$ cat src/rtl/alu_arbiter.sv
// Two-requester round-robin front end sharing a single ALU.
// Holds one registered result until the owning requester accepts it.
package alu_pkg;
  typedef enum logic [3:0] {
    ALU_ADD  = 4'd0,
    ALU_SUB  = 4'd1,
    ALU_AND  = 4'd2,
    ALU_OR   = 4'd3,
    ALU_XOR  = 4'd4,
    ALU_SLL  = 4'd5,
    ALU_SRL  = 4'd6,
    ALU_SRA  = 4'd7,
    ALU_SLT  = 4'd8,
    ALU_SLTU = 4'd9
  } alu_op_e;
endpackage

module alu
  import alu_pkg::*;
(
  input  logic [31:0] i_a,
  input  logic [31:0] i_b,
  input  alu_op_e     i_op,
  output logic [31:0] o_q,
  output logic        o_zero,
  output logic        o_neg
);
  always_comb begin
    o_q = 32'd0;
    case (i_op)
      ALU_ADD:  o_q = i_a + i_b;
      ALU_SUB:  o_q = i_a - i_b;
      ALU_AND:  o_q = i_a & i_b;
      ALU_OR:   o_q = i_a | i_b;
      ALU_XOR:  o_q = i_a ^ i_b;
      ALU_SLL:  o_q = i_a << i_b[4:0];
      ALU_SRL:  o_q = i_a >> i_b[4:0];
      ALU_SRA:  o_q = $unsigned($signed(i_a) >>> i_b[4:0]);
      ALU_SLT:  o_q = {31'd0, $signed(i_a) < $signed(i_b)};
      ALU_SLTU: o_q = {31'd0, i_a < i_b};
      default:  o_q = 32'd0;
    endcase
  end

  assign o_zero = (o_q == 32'd0);
  assign o_neg  = o_q[31];
endmodule

module alu_arbiter
  import alu_pkg::*;
#(
  parameter int TAG_W = 4,
  parameter int CNT_W = 16
) (
  input  logic             clk,
  input  logic             rst_n,
  input  logic [1:0]       req_valid,
  output logic [1:0]       req_ready,
  input  logic [31:0]      req_a0,
  input  logic [31:0]      req_b0,
  input  logic [31:0]      req_a1,
  input  logic [31:0]      req_b1,
  input  alu_op_e          req_op0,
  input  alu_op_e          req_op1,
  input  logic [TAG_W-1:0] req_tag0,
  input  logic [TAG_W-1:0] req_tag1,
  output logic [1:0]       rsp_valid,
  input  logic [1:0]       rsp_ready,
  output logic [31:0]      rsp_q,
  output logic             rsp_zero,
  output logic             rsp_neg,
  output logic [TAG_W-1:0] rsp_tag,
  output logic [CNT_W-1:0] op_count
);
  typedef enum logic {IDLE = 1'b0, HOLD = 1'b1} state_e;

  state_e           r_state;
  state_e           w_state_next;
  logic             r_prio;
  logic             r_owner;
  logic [31:0]      r_rsp_q;
  logic             r_rsp_zero;
  logic             r_rsp_neg;
  logic [TAG_W-1:0] r_rsp_tag;
  logic [CNT_W-1:0] r_op_count;

  logic             w_rsp_hs;
  logic             w_can_grant;
  logic             w_gnt;
  logic             w_accept;
  logic [1:0]       w_req_ready;
  logic [31:0]      w_alu_a;
  logic [31:0]      w_alu_b;
  alu_op_e          w_alu_op;
  logic [31:0]      w_alu_q;
  logic             w_alu_zero;
  logic             w_alu_neg;

  assign w_alu_a  = w_gnt ? req_a1  : req_a0;
  assign w_alu_b  = w_gnt ? req_b1  : req_b0;
  assign w_alu_op = w_gnt ? req_op1 : req_op0;

  alu u_alu (
    .i_a    (w_alu_a),
    .i_b    (w_alu_b),
    .i_op   (w_alu_op),
    .o_q    (w_alu_q),
    .o_zero (w_alu_zero),
    .o_neg  (w_alu_neg)
  );

  always_ff @(posedge clk or negedge rst_n) begin
    if (!rst_n) r_state <= IDLE;
    else        r_state <= w_state_next;
  end

  // rst_n gates acceptance so req_ready stays low throughout reset.
  always_comb begin
    w_state_next = r_state;
    w_rsp_hs     = (r_state == HOLD) && rsp_ready[r_owner];
    w_can_grant  = (r_state == IDLE) || w_rsp_hs;
    w_gnt        = (req_valid == 2'b11) ? r_prio : req_valid[1];
    w_accept     = w_can_grant && (|req_valid) && rst_n;
    w_req_ready  = w_accept ? (w_gnt ? 2'b10 : 2'b01) : 2'b00;
    case (r_state)
      IDLE: if (w_accept) w_state_next = HOLD;
      HOLD: begin
        if (w_accept)      w_state_next = HOLD;
        else if (w_rsp_hs) w_state_next = IDLE;
      end
      default: w_state_next = IDLE;
    endcase
  end

  always_ff @(posedge clk or negedge rst_n) begin
    if (!rst_n) begin
      r_prio     <= 1'b0;
      r_owner    <= 1'b0;
      r_rsp_q    <= 32'd0;
      r_rsp_zero <= 1'b0;
      r_rsp_neg  <= 1'b0;
      r_rsp_tag  <= '0;
      r_op_count <= '0;
    end else begin
      if (w_accept) begin
        r_prio     <= ~w_gnt;
        r_owner    <= w_gnt;
        r_rsp_q    <= w_alu_q;
        r_rsp_zero <= w_alu_zero;
        r_rsp_neg  <= w_alu_neg;
        r_rsp_tag  <= w_gnt ? req_tag1 : req_tag0;
      end
      if (w_rsp_hs) r_op_count <= r_op_count + CNT_W'(1);
    end
  end

  assign req_ready = w_req_ready;
  assign rsp_valid = (r_state == HOLD) ? (r_owner ? 2'b10 : 2'b01) : 2'b00;
  assign rsp_q     = r_rsp_q;
  assign rsp_zero  = r_rsp_zero;
  assign rsp_neg   = r_rsp_neg;
  assign rsp_tag   = r_rsp_tag;
  assign op_count  = r_op_count;
endmodule

$ cat config.mk
export PLATFORM = ihp-sg13g2
export DESIGN_NAME = alu_arbiter
export DESIGN_NICKNAME = d
export VERILOG_FILES = /design/src/rtl/alu_arbiter.sv
export SDC_FILE = /design/constraint.sdc
export NUM_CORES = 1
export LEC_CHECK = 0
export BUFFER_PORTS_ARGS = -buffer_cell sg13g2_buf_4
export CAP_MARGIN = 25
export CORE_UTILIZATION = 50
export DETAILED_ROUTE_END_ITERATION = 7
export GPL_TIMING_DRIVEN = 0
export PLACE_DENSITY_LB_ADDON = 0.15
export REMOVE_ABC_BUFFERS = 1
export SETUP_SLACK_MARGIN = 0.5
export SLEW_MARGIN = 25
export SYNTH_ARGS = -nofsm -noshare
export SYNTH_HDL_FRONTEND = slang
export SYNTH_SLANG_ARGS = --single-unit
$ cat constraint.sdc
create_clock -name clk -period 3.8 [get_ports clk]
set_input_delay 0.38 -clock clk [delete_from_list [all_inputs] [get_ports clk]]
set_output_delay 0.38 -clock clk [all_outputs]
set_load 0.05 [all_outputs]
==> out/qor.csv, run 1 <==
stage;metric;value;unit
final_layout;fin area;28480;µm²
sta;period utilisation layout;105.0;%
yosys;syn avg cell area;12.18;µm²
clock_network;CTS Sinks;56;
route;# DRC;0;
sta;max_slew headroom;79.10;%
worst_setup_path;Worst Reg-to-Reg Cells;27;
worst_setup_path;Bufs and invs on worst path;13;
yosys;leading area contributor after synthesis;dfrbpq_1;
die;core area;45820;µm²
final_layout;fill count;2561;
grt;remaining global-route overflow;0;
clock_network;Clock Pin Slew Worst Setup and Hold Paths;30;ps
route;drt total wl;77600;µm
power_and_ir_drop;Logic pwr share;73.4;%
power_and_ir_drop;clock power share;5.4;%
run_status;status;finished with violations;
worst_setup_path;RR Startpoint;r_prio$_DFFE_PN0P_;
power_and_ir_drop;total internal power;3.058;mW
yosys;post-synthesis sequential area ratio;11.68;%
route;DR iter-0 viols;1698;
grt;vias in the first global route;15530;
clock_network;TritonCTS Buffers;9;
final_layout;utilization after layout;62.16;%
die;DIE AREA;63400;µm²
power_and_ir_drop;LEAKAGE;1270;nW
sta;Fin. Hold Viols;0;
worst_setup_path;Top Family by Delay on Critical Path;simple AND/OR/NAND/NOR gates;
run;Max Cap Violations;0;
final_layout;Layout Cells excl Fill;2270;
clock_network;Clock Latency Late Sink;180;ps
worst_setup_path;Worst Setup SP;req_valid[1];
yosys;Syn. warnings;1;
die;Site Rows;56;
clock_network;H-tree lvl count;3;
yosys;distinct cell type count of the synthesized netlist;41;
power_and_ir_drop;Switching Fraction;45.82;%
die;I/O pins;208;
grt;first-pass GRT wire length;114200;µm
clock_network;TritonCTS clock tree;built;
power_and_ir_drop;sequential share of power;21.2;%
yosys;Cell Area, Synth;23500;µm²
sta;clk_skew;2.537;ps
sta;final setup margin;-191.8;ps
placement;dpl ws;-2748;ps
placement;Post-Place Cells;2083;
sta;max-fanout violation count;0;
final_layout;Syn-to-layout area delta;21.22;%
final_layout;Ant. Diodes;0;
sta;final setup vio count;4;
die;Die Wd;251.8;µm
clock_network;maximum buffer depth of the clock tree;2;
placement;IO Port Bufs;207;
yosys;Post-Syn Instances;1930;
sta;Max Fclk;250.5;MHz
worst_setup_path;Req. time, crit path;3850;ps
power_and_ir_drop;Tot Pwr;5.647;mW
power_and_ir_drop;Power per Cell Area;198.2;nW/µm²
route;vias per cell;7.280;
worst_setup_path;reg2reg end;rsp_zero$_DFFE_PN0P_;
route;wire per inst;34.18;µm
yosys;#FFs+latches synth;56;
sta;post-layout min period;3992;ps
route;Metal3 Wirelength;35590;µm
clock_network;root buffer cell;buf_8;
route;drt first pass iters;5;
worst_setup_path;reg2reg setup slack;-40;ps
worst_setup_path;crit end category;register;
die;Initial Utilization;51.28;%
route;Metal4 wire len;8390;µm
placement;Detailed Place HPWL;62980;µm
worst_setup_path;cell repeated most along the worst path;buf_16;
route;antenna-violating nets left;0;
power_and_ir_drop;Peak VDD IR;5.274;mV
final_layout;layout cell share with drive strength beyond 1;19.25;%
worst_setup_path;kind of critical path;in -> reg;
sta;Slew Viols, Final;0;
sta;worst hold slack;287.1;ps
route;WL Metal2;33190;µm
worst_setup_path;Crit path depth;29;
yosys;area fraction of the dominant cell type after synthesis;11.68;%
grt;pin count of the biggest net entering global routing;9;
route;Via Count;16530;
placement;RD Place Congestion;0.5620;
power_and_ir_drop;Sw Pwr;2.587;mW
worst_setup_path;CP max FO;8;
worst_setup_path;max incr delay on CP;270;ps
die;Die H;251.8;µm
die;n_taps;0;
sta;worst slew pin tran;524.1;ps
grt;initial antenna violation count;0;
sta;Setup TNS Final;-435.9;ps
final_layout;final net count;2422;
worst_setup_path;Worst setup SP type;input port;
grt;gr usage total;15.64;%
sta;unrepaired setup endpoints after global routing;true;
run_status;failing checks;negative setup slack;
clock_network;Post-CTS Hold Buffers;0;
hold_path;worst hold path class;reg -> reg;
worst_setup_path;Setup crit end;rsp_zero$_DFFE_PN0P_;
placement;placed cell areas;25280;µm²
worst_setup_path;Critical Path Slowest Stage Cell;mux4_1;
worst_setup_path;Arr. time, crit path;4040;ps
yosys;top cells by area, synth;dfrbpq_1 12%, mux4_1 9.4%, mux2_1 8.6%;
[metal layers]
metal | vias up | share of wire [%] | track usage (%)
Metal1 | 7654 | - | -
Metal2 | 7705 | 43 | 36.07
Metal3 | 1113 | 46 | 25.61
Metal4 | 53 | 11 | 1.980
Metal5 | - | 0.56 | 0.05527
[cell usage after synthesis]
cell type	instances
and3_1	25
nor2b_1	26
nor2_2	1
mux2_2	1
nand2_1	229
nand3b_1	12
dfrbpq_1	56
xnor2_1	42
nor3_2	2
inv_1	47
mux4_1	58
nand4_1	38
and3_2	1
a22oi_1	53
buf_1	184
nor3_1	42
a21oi_2	4
xor2_1	33
nor2_1	171
nand2_2	2
nor2b_2	1
inv_4	1
a21o_1	48
and4_1	11
buf_2	43
buf_16	11
nand2b_1	41
and2_1	55
or2_1	22
a221oi_1	77
nand3_1	67
or3_1	8
a21oi_1	184
buf_8	12
or4_1	8
nor4_1	17
nor4_2	6
mux2_1	112
nand2b_2	1
buf_4	19
o21ai_1	159
[repair_timing]
action / in CTS / in global routing
pin swaps: 66 / 58
gates resized for setup: 234 / 48
setup endpoints to repair: 34 / 15
setup buffers: 128 / 50
gates cloned: 0 / 0
[placed cells by master, fill, tap and decap left out, types with 7 or more instances in the layout]
| master | synthesis | routed |
|---|---|---|
| buf_1 | 184 | 244 |
| buf_4 | 19 | 240 |
| nand2_1 | 229 | 224 |
| nor2_1 | 171 | 170 |
| a21oi_1 | 184 | 168 |
| o21ai_1 | 159 | 159 |
| mux2_1 | 112 | 105 |
| a221oi_1 | 77 | 77 |
| buf_2 | 43 | 71 |
| nand3_1 | 67 | 67 |
| mux4_1 | 58 | 58 |
| dfrbpq_1 | 56 | 55 |
| a22oi_1 | 53 | 53 |
| and2_1 | 55 | 50 |
| inv_1 | 47 | 47 |
| a21o_1 | 48 | 43 |
| xnor2_1 | 42 | 42 |
| nand2b_1 | 41 | 41 |
| nor3_1 | 42 | 41 |
| nand4_1 | 38 | 38 |
| buf_8 | 12 | 38 |
| xor2_1 | 33 | 33 |
| nor2b_1 | 26 | 25 |
| and3_1 | 25 | 24 |
| or2_1 | 22 | 22 |
| a21oi_2 | 4 | 20 |
| buf_16 | 11 | 16 |
| nor4_2 | 6 | 14 |
| nand3b_1 | 12 | 12 |
| and4_1 | 11 | 10 |
| nor4_1 | 17 | 9 |
| or4_1 | 8 | 8 |
| mux2_2 | 1 | 8 |
| or3_1 | 8 | 8 |
| nand2_2 | 2 | 7 |
[cell type report]
class | instances | area, µm² | area share [%]
multi-input cells | 1557 | 17940 | 63.00
clock buffers | 9 | 212.3 | 0.7453
flip-flops and latches | 56 | 2745 | 9.638
repair buffers | 600 | 7308 | 25.66
inverters | 48 | 274.0 | 0.9618
[worst min-delay path: cells and delay by family, from the launching register on]
| family | cells | cell delay (ps) |
|---|---|---|
| DFF | 1 | 180 |
| AOI/OAI and AO/OA | 1 | 40 |
| and+or+nand+nor | 1 | 40 |
[flip-flops by register name, summed over array words and instances (netlist names)]
signal,cells
rsp_q,32
op_count,16
rsp_tag,4
r_owner,1
r_prio,1
r_state,1
rsp_zero,1
[power groups by stage]
| stage | sequential [mW] | combinational (mW) | clock, mW |
|---|---|---|---|
| 6_report | 1.20 | 4.14 | 0.307 |
| 5_1_grt | 1.22 | 4.38 | 0.332 |
| 4_1_cts | 1.20 | 3.91 | 0.311 |
| 3_5_place_dp | 1.20 | 3.54 | 0 |
| 3_3_place_gp | 1.19 | 3.47 | 0 |
| 2_1_floorplan | 1.52 | 2.04 | 0 |
[kinds of logic after synthesis]
logic type                Yosys count  synth area share [%]
and+or+nand+nor                   786                 29.28
AOI/OAI and AO/OA                 525                 23.29
buffers and inverters             317                 12.98
muxes                             171                 18.14
xor gates and xnor gates           75                 4.633
DFF                                56                 11.68
[how the worst min path moves through the flow]
stage	from	end	cells after the start
after CTS	rsp_zero$_DFFE_PN0P_	rsp_zero$_DFFE_PN0P_	2
after global routing	rsp_q[24]$_DFFE_PN0P_	rsp_q[24]$_DFFE_PN0P_	2
final	rsp_q[24]$_DFFE_PN0P_	rsp_q[24]$_DFFE_PN0P_	2
after floorplan	r_state$_DFF_PN0_	r_state$_DFF_PN0_	2
after global placement	rsp_zero$_DFFE_PN0P_	rsp_zero$_DFFE_PN0P_	2
after detailed placement	rsp_zero$_DFFE_PN0P_	rsp_zero$_DFFE_PN0P_	2
Note: power is estimated with default switching activity, not from simulation.
==> inputs of run 2 (changes only) <==
--- a/config.mk
+++ b/config.mk
@@ -7,7 +7,7 @@
 export LEC_CHECK = 0
 export BUFFER_PORTS_ARGS = -buffer_cell sg13g2_buf_4
 export CAP_MARGIN = 25
-export CORE_UTILIZATION = 50
+export CORE_UTILIZATION = 35
 export DETAILED_ROUTE_END_ITERATION = 7
 export GPL_TIMING_DRIVEN = 0
 export PLACE_DENSITY_LB_ADDON = 0.15
==> run 2 against run 1 <==
The flow still finishes with violations (negative setup slack); global-route usage is 3.5 points lower; utilization shrank 19 points; via count down 2.6%; flip-flop and latch count did not move; clock skew about the same; first-iteration DRC count decreased by 13%; die area up 36%; worst setup slack gained 15 ps; largest cell class unchanged; largest power group unchanged.
==> out/qor.csv, run 2 (synthesis results as in run 1) <==
stage;metric;value;unit
power_and_ir_drop;Peak VDD IR;3.574;mV
sta;Fin. Hold Viols;0;
sta;worst hold slack;279.7;ps
route;DR iter-0 viols;1485;
sta;Slew Viols, Final;0;
grt;gr usage total;12.17;%
grt;vias in the first global route;15430;
clock_network;CTS Sinks;56;
sta;max-fanout violation count;0;
placement;Detailed Place HPWL;69760;µm
die;core area;66500;µm²
sta;max_slew headroom;82.08;%
clock_network;TritonCTS clock tree;built;
die;Site Rows;68;
sta;final setup vio count;3;
worst_setup_path;Req. time, crit path;3850;ps
final_layout;Syn-to-layout area delta;21.71;%
route;antenna-violating nets left;0;
final_layout;most common library cell in the layout ignoring fill and taps;buf_4;
placement;dpl ws;-2851;ps
route;vias per cell;7.089;
run_status;failing checks;negative setup slack;
clock_network;H-tree lvl count;3;
final_layout;utilization after layout;43.00;%
clock_network;Clock Latency Late Sink;180;ps
die;Die H;294.1;µm
clock_network;Post-CTS Hold Buffers;0;
worst_setup_path;kind of critical path;in -> reg;
sta;post-layout min period;3977;ps
grt;Metal3 Use GR;20.28;%
run;Max Cap Violations;0;
run_status;status;finished with violations;
die;Initial Utilization;35.34;%
worst_setup_path;Critical Path Slowest Stage Cell;mux4_1;
placement;placed cell areas;25340;µm²
final_layout;final net count;2423;
final_layout;most frequent cells in the layout;243 x buf_4, 238 x buf_1, 223 x nand2_1;
worst_setup_path;Arr. time, crit path;4020;ps
sta;unrepaired setup endpoints after global routing;true;
sta;clk_skew;2.055;ps
route;Via Count;16100;
hold_path;worst hold path class;reg -> reg;
sta;final setup margin;-176.7;ps
grt;global route hottest layer;Metal2;
worst_setup_path;CP max FO;6;
final_layout;fill count;4312;
worst_setup_path;crit end category;register;
final_layout;fin area;28600;µm²
grt;remaining global-route overflow;0;
grt;initial antenna violation count;0;
route;Metal3 Wirelength;39490;µm
worst_setup_path;Top Family by Delay on Critical Path;buffers and inverters;
worst_setup_path;Worst setup SP type;input port;
route;drt total wl;84190;µm
sta;period utilisation layout;104.7;%
clock_network;root buffer cell;buf_8;
die;Die Wd;294.1;µm
final_layout;Largest register FFs;32;
route;drt first pass iters;5;
grt;first-pass GRT wire length;119800;µm
grt;Metal2 usage;28.12;%
worst_setup_path;max incr delay on CP;250;ps
placement;RD Place Congestion;0.5452;
sta;worst slew pin tran;449.4;ps
clock_network;TritonCTS Buffers;9;
clock_network;Clock Pin Slew Worst Setup and Hold Paths;30;ps
route;Metal4 wire len;6740;µm
sta;Max Fclk;251.5;MHz
final_layout;area used by multi-input combinational logic;17950;µm²
route;wire per inst;37.07;µm
final_layout;layout cell share with drive strength beyond 1;19.51;%
power_and_ir_drop;LEAKAGE;2535;nW
route;# DRC;0;
final_layout;Ant. Diodes;0;
worst_setup_path;Bufs and invs on worst path;23;
grt;pin count of the biggest net entering global routing;9;
placement;IO Port Bufs;207;
power_and_ir_drop;Power per Cell Area;199.0;nW/µm²
grt;Global Route Metal4 Usage;1.081;%
route;WL Metal2;37890;µm
final_layout;sequential cell area;2743;µm²
clock_network;maximum buffer depth of the clock tree;2;
die;I/O pins;208;
die;DIE AREA;86500;µm²
die;n_taps;0;
==> run 2: final cells by class <==
cell class              instances  share of cell area (%)
multi-input cells            1557                   62.76
clock buffers                   9                  0.7423
repair buffers                601                   25.89
flip-flops and latches         56                   9.593
inverters                      48                   1.021
==> run 2: timing repair <==
action                     CTS  global route
pin swaps                   59            52
gates resized for setup    232            62
setup endpoints to repair   34            16
setup buffers              127            44
==> run 2: path summary, 6_finish.rpt <==
| check | end | from | depth (start not counted) | slack, ps |
|---|---|---|---|---|
| min in group asynchronous | op_count[15]$_DFFE_PN0P_ | rst_n | 2 | 540 |
| hold reg to reg | op_count[15]$_DFFE_PN0P_ | op_count[15]$_DFFE_PN0P_ | 1 | 280 |
| max in group asynchronous | rsp_q[28]$_DFFE_PN0P_ | rst_n | 4 | 2680 |
| hold / removal | op_count[15]$_DFFE_PN0P_ | op_count[15]$_DFFE_PN0P_ | 1 | 280 |
| setup / recovery | rsp_zero$_DFFE_PN0P_ | req_valid[1] | 35 | -180 |
| setup reg to reg | rsp_zero$_DFFE_PN0P_ | r_prio$_DFFE_PN0P_ | 29 | -80 |
==> run 2: stage by stage <==
step | instances | power, mW | setup TNS, ps
2_1_floorplan | 1661 | 3.565 | -4138
3_3_place_gp | 1868 | 4.768 | -75640
3_5_place_dp | 2091 | 4.839 | -57840
4_1_cts | 2227 | 5.504 | -250.1
5_1_grt | 2271 | 6.002 | -1262
6_report | 2271 | 5.693 | -246.6
==> run 2: metal layers <==
layer   vias up  share of wire, %
Metal5        -             0.089
Metal4        8               8.0
Metal3      776                47
Metal2     7648                45
Metal1     7668                 -
==> run 2: report_power, final <==
part	total (mW)	switching [mW]	internal [mW]
clock	0.316	0.139	0.174
sequential	1.20	0.0954	1.10
combinational	4.18	2.40	1.78
